## src/rtl/mu0_ctrl.sv

```systemverilog
// MU0 fetch/execute control FSM with memory-ready stall handshake.
// Optional retired-instruction counter enabled by MU0_CTRL_ICOUNT_EN.
module mu0_ctrl (
  input  logic       Clk,
  input  logic       Reset,
  input  logic [3:0] F,
  input  logic       Z,
  input  logic       N,
  input  logic       Mem_rdy,
  output logic       X_sel,
  output logic       Y_sel,
  output logic       Addr_sel,
  output logic [1:0] ALU_fs,
  output logic       PC_En,
  output logic       IR_En,
  output logic       Acc_En,
  output logic       MEM_rd,
  output logic       MEM_wr,
  output logic       Halted
`ifdef MU0_CTRL_ICOUNT_EN
  ,
  output logic [15:0] Icount
`endif
);

  typedef enum logic [1:0] {
    FETCH   = 2'b00,
    EXEC    = 2'b01,
    HALT    = 2'b10,
    ILLEGAL = 2'b11
  } state_t;

  state_t state, nxt;

  always_ff @(posedge Clk) begin
    if (Reset) state <= FETCH;
    else       state <= nxt;
  end

  always_comb begin
    nxt      = state;
    X_sel    = 1'b0;
    Y_sel    = 1'b0;
    Addr_sel = 1'b0;
    ALU_fs   = 2'b00;
    PC_En    = 1'b0;
    IR_En    = 1'b0;
    Acc_En   = 1'b0;
    MEM_rd   = 1'b0;
    MEM_wr   = 1'b0;
    Halted   = 1'b0;
    case (state)
      FETCH: begin
        Addr_sel = 1'b0;
        MEM_rd   = 1'b1;
        X_sel    = 1'b1;
        ALU_fs   = 2'b10;
        IR_En    = Mem_rdy;
        PC_En    = Mem_rdy;
        if (Mem_rdy) nxt = EXEC;
      end
      EXEC: begin
        nxt = FETCH;
        case (F)
          4'h0: begin
            Addr_sel = 1'b1;
            MEM_rd   = 1'b1;
            ALU_fs   = 2'b00;
            Acc_En   = Mem_rdy;
          end
          4'h1: begin
            Addr_sel = 1'b1;
            MEM_wr   = 1'b1;
          end
          4'h2, 4'h3: begin
            Addr_sel = 1'b1;
            MEM_rd   = 1'b1;
            ALU_fs   = (F == 4'h2) ? 2'b01 : 2'b11;
            Acc_En   = Mem_rdy;
          end
          4'h4, 4'h5, 4'h6: begin
            Y_sel  = 1'b1;
            ALU_fs = 2'b00;
            PC_En  = (F == 4'h4) ? 1'b1 :
                     (F == 4'h5) ? ~N : ~Z;
          end
          4'h7: nxt = HALT;
          default: ;
        endcase
        // memory ops hold the access until memory answers
        if (F < 4'h4 && !Mem_rdy) nxt = EXEC;
      end
      HALT: Halted = 1'b1;
      default: nxt = FETCH;
    endcase
    if (Reset) begin
      X_sel    = 1'b0;
      Y_sel    = 1'b0;
      Addr_sel = 1'b0;
      ALU_fs   = 2'b00;
      PC_En    = 1'b0;
      IR_En    = 1'b0;
      Acc_En   = 1'b0;
      MEM_rd   = 1'b0;
      MEM_wr   = 1'b0;
      Halted   = 1'b0;
    end
  end

`ifdef MU0_CTRL_ICOUNT_EN
  logic retire;
  assign retire = (state == EXEC) && (nxt != EXEC);

  always_ff @(posedge Clk) begin
    if (Reset)       Icount <= 16'h0000;
    else if (retire) Icount <= Icount + 16'h0001;
  end
`endif

endmodule

```

## config.mk

```make
export PLATFORM = ihp-sg13g2
export DESIGN_NAME = mu0_ctrl
export DESIGN_NICKNAME = d
export VERILOG_FILES = /design/src/rtl/mu0_ctrl.sv
export SDC_FILE = /design/constraint.sdc
export NUM_CORES = 1
export LEC_CHECK = 0
export ABC_AREA = 1
export CAP_MARGIN = 20
export CORE_AREA = 22 22 85 88
export DETAILED_ROUTE_END_ITERATION = 6
export DIE_AREA = 0 0 107 110
export DONT_BUFFER_PORTS = 1
export PLACE_DENSITY = 0.3
export SLEW_MARGIN = 15
export SYNTH_ARGS = -nofsm -noshare
export SYNTH_HDL_FRONTEND = slang
export SYNTH_SLANG_ARGS = --single-unit
```

## constraint.sdc

```tcl
create_clock -name Clk -period 0.8 [get_ports Clk]
set_input_delay 0.08 -clock Clk [delete_from_list [all_inputs] [get_ports Clk]]
set_output_delay 0.08 -clock Clk [all_outputs]
set_load 0.05 [all_outputs]
```

==> impl_metrics.csv, run 1 <==
group,metric,value,unit
run_status,outcome,"finished, violations left",
run_status,violations,"negative setup slack",
power,ir_worst_vdd,1300,uV
floorplanning,core,0.00404,mm2
min_path,min_path_cells,1,
layout,num_antenna_cells,0,
global_route,grt_max_degree,6,
floorplanning,start_util,11.4,%
floorplanning,die_area,0.0118,mm2
worst_setup_path,crit_arrival,900,ps
layout,largest_register,"state",
worst_setup_path,r2r-start,"state[1]",
floorplanning,tap_cells,0,
logic_synthesis,syn_inst,46,
layout,drive_gt1_share,48.6,%
logic_synthesis,synthFlopType,"dfrbpq_1",
timing,fin_crit,979,ps
global_route,grt_first_pass_wirelength,2210,um
place,dpl.cell_count,64,
clock_tree,cts_max_level,1,
drt,routed_via_density,4.32,
timing,max_slew_margin,93.2,%
timing,clock_skew,0.836,ps
timing,final-setup-viol-count,10,
logic_synthesis,synth_seq_cells,2,
logic_synthesis,synth_area_leaders,"dfrbpq_1, nand2_1, inv_1, nor2_1, nand2_2",
drt,postRouteAntennaNets,0,
worst_setup_path,worst-path-max-fanout,3,
clock_tree,cts-root-buf,"buf_2",
logic_synthesis,yosys.area.top_type,"dfrbpq_1",
worst_setup_path,end_kind,"output pin",
timing,final_max_slew_viol_count,0,
layout,syn_to_final_growth,90.2,%
timing,rsz0062_at_grt,"true",
floorplanning,row_count,17,
floorplanning,die_y,110,um
layout,instances_no_fill,72,
power,leakagePower,204,nW
logic_synthesis,synth-warning-count,1,
power,finalPower,396,uW
clock_tree,cts_tree,"built",
timing,worst_pin_slew,171,ps
place,dp_hpwl,1320,um
worst_setup_path,required,720,ps
floorplanning,die_x,107,um
floorplanning,io-pin-count,20,
logic_synthesis,synth_most_common_cell,"nand2_1",
logic_synthesis,synth_cell_types,14,
timing,hold_viol,0,
layout,largest_reg_flops,2,
min_path,hp-class,"input pin to flop",
drt,wl,1510,um
place,port_buffers,0,
drt,num_vias,311,
logic_synthesis,synth_area,461,um2
clock_tree,clk_pin_slew,20,ps
layout,top_regs,"state (2)",
timing,timing.final.crit_share,122,%
drt,dr.pass1.iters,3,
logic_synthesis,syn_area_per_cell,10.0,um2
worst_setup_path,reg2reg_slack,60,ps
timing,setup_slack,-179,ps
min_path,hold_start,"Reset",
drt,routedWlPerCell,21.0,um
worst_setup_path,critPathLaunchType,"flop",
clock_tree,numCtsBuffers,3,
drt,drc,0,
global_route,grt_use_total,1.91,%
min_path,holdPathEnd,"state[1]",
clock_tree,clock-sinks,2,
logic_synthesis,netlist.area_leader.share,21.3,%
power,p_per_area,451,mW/mm2
place,gp_congestion,0.493,
global_route,grt.overflow.total,0,
layout,fin_nets,83,
worst_setup_path,rr_endpoint,"state[0]",
drt,drt_iter0_markers,14,
logic_synthesis,synth_common_cells,"nand2_1, inv_1, nor2_1, nand2_2, o21ai_1",
global_route,antenna_found_initial,0,
clock_tree,clock_path_buffers,2,
timing,drv_fanout,0,
worst_setup_path,crit_type,"flop to output pin",
clock_tree,clk_latency,130,ps
global_route,grt_pass1_vias,356,
run,drv_cap,0,
worst_setup_path,r2r_cells,7,
timing,fmax,1020,MHz
logic_synthesis,synth_seq_area_share,21.3,%
-- report_power, final --
| part | internal, mW | switching [mW] |
|---|---|---|
| logic | 0.0586 | 0.0843 |
| clock network | 0.0726 | 0.0330 |
| registers | 0.143 | 0.00382 |
-- per-layer routing --
metal | track usage (%) | routed length [um]
Metal2 | 4.25 | 760
Metal3 | 3.47 | 754
Metal4 | 0 | 0
Metal5 | 0 | 0
-- critical path: stages, from the launching register on --
cell      delay [ps]
dfrbpq_2         190
inv_4             30
nand2_2           60
nor3_2           100
nand2_2          100
o21ai_1          160
buf_8            130
-- worst max path at each step --
| stage | startpoint | to | slack (ps) | depth (start not counted) |
|---|---|---|---|---|
| 2_1_floorplan | state[1] | PC_En | -260 | 5 |
| 6_report | state[1] | ALU_fs[1] | -180 | 6 |
| 3_3_place_gp | state[0] | ALU_fs[1] | -60 | 5 |
| 3_5_place_dp | state[1] | ALU_fs[1] | -50 | 6 |
| 5_1_grt | state[1] | ALU_fs[1] | -260 | 6 |
| 4_1_cts | state[1] | ALU_fs[1] | -190 | 6 |
-- kinds of logic after synthesis --
group	count (synthesis)	synth area share [%]
and+or+nand+nor	26	50.4
buffers and inverters	12	16.9
AOI/OAI and AO/OA	5	9.84
DFF	2	21.3
other	1	1.57
-- final cells by class --
type / count / area, um2
Fill cell: 299 / 3160
Timing Repair Buffer: 22 / 350
Tie cell: 2 / 14.5
Multi-Input combinational cell: 31 / 299
Inverter: 12 / 83.5
Clock buffer: 3 / 27.2
Sequential cell: 2 / 102
-- repair_timing --
action,CTS,global route
setup endpoints to repair,10,10
pin swaps,5,6
setup buffers,3,2
resized for setup,5,5
hold buffers,0,0
cloned,0,0
-- cells in the final DEF (no fill, tap or decap), types with 2 or more instances in the layout --
master and n:
buf_1 9, nor2_2 5, inv_1 8, dfrbpq_2 2
tiehi 2, nor2_1 2, nand2_1 10, inv_4 3
buf_2 6, buf_8 9, o21ai_1 3, a21oi_1 2
nand2_2 6
-- metrics by stage --
stage / setup TNS, ps / cell area, um2 / hold WS [ps] / util [%] / setup slack (ps)
after global placement: -235 / 735 / 137 / 18.2 / -61.2
after detailed placement: -171 / 735 / 138 / 18.2 / -51.0
after floorplan: -637 / 495 / 133 / - / -263
after CTS: -1270 / 806 / 3.68 / 19.9 / -193
final: -1350 / 876 / 4.95 / 21.7 / -179
after global routing: -2090 / 876 / 4.42 / 21.7 / -263
(Power assumes the default switching activity.)
==> run 2: changes to the inputs <==
--- a/config.mk
+++ b/config.mk
@@ -7,3 +7,2 @@
 export LEC_CHECK = 0
-export ABC_AREA = 1
 export CAP_MARGIN = 20
==> constraint.sdc (replaced) <==
create_clock -name Clk -period 0.8 [get_ports Clk]
set_input_delay 0.16 -clock Clk [delete_from_list [all_inputs] [get_ports Clk]]
set_output_delay 0.16 -clock Clk [all_outputs]
set_load 0.05 [all_outputs]
==> run 2 against run 1 <==
The run still ends with negative setup slack unresolved. Non-clock buffer count grew 5. Combinational power down 9%. Synthesized area fell by 16%. First-iteration DRC count decreased by 43%. Hold slack better by 180 ps. Total power shrank 4.7%. Clock skew is 0.83 ps higher. Worst setup slack got worse by 75 ps. Critical path depth is 1 lower.
==> impl_metrics.csv, run 2 <==
group,metric,value,unit
power,finalPower,377,uW
floorplanning,tap_cells,0,
clock_tree,clock_path_buffers,2,
logic_synthesis,synth_seq_area_share,25.2,%
layout,fillCellCount,328,
global_route,grt_pass1_vias,313,
floorplanning,core,0.00404,mm2
place,port_buffers,0,
logic_synthesis,syn_inst,34,
run_status,violations,"negative setup slack",
worst_setup_path,critPathLaunchType,"flop",
run_status,outcome,"finished, violations left",
logic_synthesis,synth-warning-count,1,
drt,routedWlPerCell,23.1,um
clock_tree,cts_tree,"built",
min_path,hp-class,"input pin to flop",
worst_setup_path,worst-path-max-fanout,4,
worst_setup_path,crit_start,"state[1]",
floorplanning,die_x,107,um
global_route,grt_first_pass_wirelength,2170,um
worst_setup_path,crit_arrival,890,ps
layout,fin_nets,76,
worst_setup_path,required,640,ps
logic_synthesis,synthFlopType,"dfrbpq_1",
global_route,grt_max_degree,6,
layout,final_common_cell,"buf_1",
floorplanning,die_y,110,um
clock_tree,numCtsBuffers,3,
clock_tree,clk_pin_slew,20,ps
drt,wl,1500,um
timing,max_slew_margin,94.8,%
drt,route.metal3.wl,689,um
clock_tree,clk_latency,130,ps
timing,setup_tns,-1930,ps
clock_tree,cts-root-buf,"buf_2",
worst_setup_path,cp_cell_sequence,"nor2_2 -> buf_1 -> nand4_1 -> a221oi_1 -> or2_2",
power,p_per_area,466,mW/mm2
place,gp_congestion,0.486,
drt,metal2_length,812,um
drt,wl_metal4,0,um
global_route,grt.overflow.total,0,
drt,routed_via_density,4.23,
layout,largest_register,"state",
worst_setup_path,end_kind,"output pin",
timing,setup_slack,-254,ps
logic_synthesis,syn_area_per_cell,11.4,um2
power,ir_worst_vdd,3690,uV
logic_synthesis,synth_cell_types,19,
layout,top_regs,"state (2)",
logic_synthesis,synth_area,388,um2
layout,num_antenna_cells,0,
logic_synthesis,synth_area_leaders,"dfrbpq_1, nor2b_1, o21ai_1, nand2b_1, inv_1",
logic_synthesis,yosys.area.top_type,"dfrbpq_1",
global_route,antenna_found_initial,0,
timing,rsz0062_at_grt,"true",
drt,dr.pass1.iters,3,
timing,fin_crit,1050,ps
layout,largest_reg_flops,2,
timing,final_max_slew_viol_count,0,
clock_tree,clock-sinks,2,
worst_setup_path,crit_family,"simple AND/OR/NAND/NOR gates",
timing,final-setup-viol-count,12,
timing,timing.final.crit_share,132,%
logic_synthesis,synth_seq_cells,2,
layout,drive_gt1_share,44.6,%
min_path,hold_start,"F[2]",
timing,hold_viol,0,
drt,postRouteAntennaNets,0,
worst_setup_path,cp.buffers_inverters,1,
timing,drv_fanout,0,
logic_synthesis,synth_common_cells,"inv_1, nor2b_1, o21ai_1, nand2b_1",
timing,timing.hold.ws,181,ps
power,leakagePower,204,nW
drt,num_vias,275,
timing,worst_pin_slew,132,ps
timing,fmax,949,MHz
worst_setup_path,cp_slowest_cell,"or2_2",
floorplanning,die_area,0.0118,mm2
place,dp_hpwl,1280,um
layout,syn_to_final_growth,108,%
layout,layout_common_cells,"buf_1, buf_8, buf_2, inv_2, o21ai_1",
clock_tree,cts_max_level,1,
floorplanning,start_util,9.61,%
global_route,grt_use_total,1.88,%
drt,drt_iter0_markers,8,
worst_setup_path,r2r-start,"state[1]",
drt,drc,0,
logic_synthesis,netlist.area_leader.share,25.2,%
floorplanning,io-pin-count,20,
worst_setup_path,max_stage_delay,190,ps
run,drv_cap,0,
timing,clock_skew,1.66,ps
floorplanning,row_count,17,
worst_setup_path,reg2reg_slack,-50,ps
worst_setup_path,crit_type,"flop to output pin",
run 2: cell count changes after synthesis, moves of 2 or more:
| cell | previous run | this run |
|---|---|---|
| nand2b_1 | 0 | 3 |
| and2_1 | 0 | 2 |
| a21oi_1 | 2 | 0 |
| nand2_1 | 13 | 2 |
| nor2_1 | 5 | 2 |
| inv_1 | 9 | 4 |
| nand2_2 | 3 | 0 |
| inv_4 | 2 | 0 |
| nor2b_1 | 0 | 4 |
run 2: worst paths after layout:
path	endpoint	depth (start not counted)
hold / removal	state[1]	2
setup reg to reg	state[1]	7
setup / recovery	PC_En	5
hold reg to reg	state[1]	4
run 2: layer usage:
metal | track usage [%] | vias up | share of wire, %
Metal1 | - | 173 | -
Metal2 | 4.70 | 102 | 54
Metal3 | 2.99 | 0 | 46
Metal4 | 0 | 0 | 0
Metal5 | 0 | - | 0
run 2: what timing repair did:
item | 4_1_cts | 5_1_grt
hold buffers | 0 | 0
setup endpoints to repair | 11 | 13
setup buffers | 10 | 2
gates resized for setup | 4 | 3
pin swaps | 7 | 4
run 2: layout make-up:
cell class	instances	area, um2	share of cell area, %
Sequential cell	2	99.8	12.3
Clock buffer	3	27.2	3.36
Inverter	5	34.5	4.26
Tie cell	2	14.5	1.79
Multi-Input combinational cell	26	278	34.3
Timing Repair Buffer	27	356	43.9
run 2: worst register-to-register path, stage by stage (launching register included):
cell	delay, ps
dfrbpq_2	180
nor2_2	70
buf_1	80
buf_2	70
buf_1	60
buf_1	70
nand3_1	70
o21ai_1	120
run 2: cell families after synthesis:
group                  count (synthesis)  share of synthesized area (%)
and+or+nand+nor                       20                           47.7
AOI/OAI and AO/OA                      5                           13.1
buffers and inverters                  5                           7.48
DFF                                    2                           25.2
muxes                                  1                           4.67
other                                  1                           1.87
run 2: through the flow:
stage / util [%] / worst slack (ps) / cells / cell area (um2)
4_1_cts: 20.3 / -241 / 68 / 822
6_report: 20.0 / -254 / 65 / 809
3_3_place_gp: 17.6 / -120 / 56 / 713
5_1_grt: 20.0 / -311 / 65 / 809
2_1_floorplan: - / -339 / 35 / 412
3_5_place_dp: 17.6 / -120 / 56 / 713
run 2: power by group:
| group | switching (mW) | internal (mW) |
|---|---|---|
| Sequential | 0.000924 | 0.140 |
| Clock | 0.0330 | 0.0726 |
| Combinational | 0.0655 | 0.0647 |
==> run 3: changes to the inputs <==
BUFFER_PORTS_ARGS = -buffer_cell sg13g2_buf_2   (was unset)
DONT_BUFFER_PORTS = unset   (was 1)
clock period = 1.05 ns   (was 0.8 ns; I/O delays follow)
==> run 3 against run 2 <==
The run still ends with negative setup slack unresolved. Utilization up 1.3 points. Sequential share of layout area down 0.75 points. Final cell count up 11%. Critical path type unchanged. Highest routed layer unchanged.
==> impl_metrics.csv, run 3 (synthesis results as in run 2) <==
group,metric,value,unit
worst_setup_path,cp_slowest_cell,"dfrbpq_1",
layout,fin_area,862,um2
clock_tree,cts_tree,"built",
run,drv_cap,0,
worst_setup_path,end_kind,"output pin",
timing,max_slew_margin,94.1,%
layout,largest_reg_flops,2,
clock_tree,clk_latency,130,ps
global_route,grt_first_pass_wirelength,2360,um
layout,syn_to_final_growth,122,%
layout,num_antenna_cells,0,
worst_setup_path,worst-path-max-fanout,5,
layout,final_common_cell,"buf_2",
layout,layout_common_cells,"buf_2, buf_1, buf_8, o21ai_1",
min_path,hp-class,"flop to flop",
clock_tree,numCtsBuffers,3,
timing,rsz0062_at_grt,"true",
floorplanning,die_area,0.0118,mm2
clock_tree,clock_path_buffers,2,
drt,drt_iter0_markers,12,
worst_setup_path,crit_start,"state[0]",
global_route,antenna_found_initial,0,
global_route,grt_use_total,1.97,%
power,p_per_area,347,mW/mm2
timing,worst_pin_slew,149,ps
global_route,grt_max_degree,6,
layout,top_regs,"state (2)",
run_status,outcome,"finished, violations left",
worst_setup_path,crit_type,"flop to output pin",
worst_setup_path,r2r-start,"state[0]",
run_status,violations,"negative setup slack",
worst_setup_path,critPathLaunchType,"flop",
floorplanning,tap_cells,0,
layout,fin_nets,83,
clock_tree,cts_max_level,1,
layout,multiInputGateArea,279,um2
floorplanning,start_util,9.61,%
place,gp_congestion,0.492,
timing,timing.hold.ws,312,ps
timing,final_max_slew_viol_count,0,
layout,drive_gt1_share,51.4,%
drt,routed_via_density,4.47,
drt,postRouteAntennaNets,0,
layout,largest_register,"state",
power,finalPower,299,uW
timing,fmax,920,MHz
floorplanning,die_y,110,um
global_route,grt.overflow.total,0,
timing,fin_crit,1090,ps
power,ir_worst_vdd,4050,uV
global_route,grt_pass1_vias,373,
power,leakagePower,201,nW
clock_tree,clock-sinks,2,
timing,drv_fanout,0,
clock_tree,cts_hold_buffers,0,
drt,num_vias,322,
floorplanning,io-pin-count,20,
worst_setup_path,required,840,ps
layout,fillCellCount,312,
worst_setup_path,max_stage_delay,170,ps
place,dp_hpwl,1320,um
worst_setup_path,crit_arrival,880,ps
floorplanning,die_x,107,um
worst_setup_path,cp_cell_sequence,"nor2b_2 -> nand3b_1 -> buf_4 -> o21ai_1 -> buf_4",
timing,clock_skew,0.319,ps
drt,dr.pass1.iters,2,
timing,final-setup-viol-count,4,
place,placed_cell_area,691,um2
layout,final_util,21.3,%
timing,setup_tns,-112,ps
timing,timing.final.crit_share,103,%
floorplanning,core,0.00404,mm2
clock_tree,cts-root-buf,"buf_2",
timing,setup_slack,-36.6,ps
drt,routedWlPerCell,21.0,um
timing,hold_viol,0,
layout,regArea,99.8,um2
floorplanning,row_count,17,
min_path,hold_start,"state[1]",
drt,drc,0,
worst_setup_path,path_common_cell,"buf_4",
clock_tree,clk_pin_slew,20,ps
drt,wl,1520,um
place,port_buffers,19,
## run 3: stage by stage
step                      worst slack [ps]  instances
after global placement               -70.6         68
after global routing                  -140         72
after detailed placement             -74.4         68
after CTS                            -48.3         72
final                                -36.6         72
after floorplan                       -139         35
## run 3: layout make-up
type,instances,share of cell area [%]
Timing Repair Buffer,34,47.2
Multi-Input combinational cell,26,32.4
Sequential cell,2,11.6
Inverter,5,4.00
Clock buffer,3,3.16
Tie cell,2,1.68
## run 3: path summary, 6_finish.rpt
kind | cells after the start | to | slack (ps)
setup / recovery | 5 | MEM_rd | -40
hold / removal | 2 | state[1] | 310
setup reg to reg | 5 | state[0] | 290
hold reg to reg | 2 | state[1] | 310
## run 3: worst max-delay path: cells and delay by family (launching register included)
| kind | cells | cell delay (ps) |
|---|---|---|
| buffers and inverters | 2 | 260 |
| AOI/OAI and AO/OA | 1 | 100 |
| and+or+nand+nor | 2 | 220 |
| DFF | 1 | 170 |
## run 3: what timing repair did
action                                 CTS  global route
gates cloned                             0             0
gates resized for setup                 16             8
endpoints found under the hold margin    0             0
setup endpoints to repair                8             9
pin swaps                                5             1
setup buffers                            1             1
## run 3: power by group
group | total, mW | switching (mW) | internal (mW)
Clock | 0.0793 | 0.0239 | 0.0552
Sequential | 0.107 | 0.000616 | 0.107
Combinational | 0.112 | 0.0572 | 0.0552
## run 3: routing by layer
metal	routed length, um	global-route usage [%]	up-vias
Metal1	-	-	186
Metal4	0	0	0
Metal3	692	3.57	0
Metal2	822	4.37	136
Metal5	0	0	-
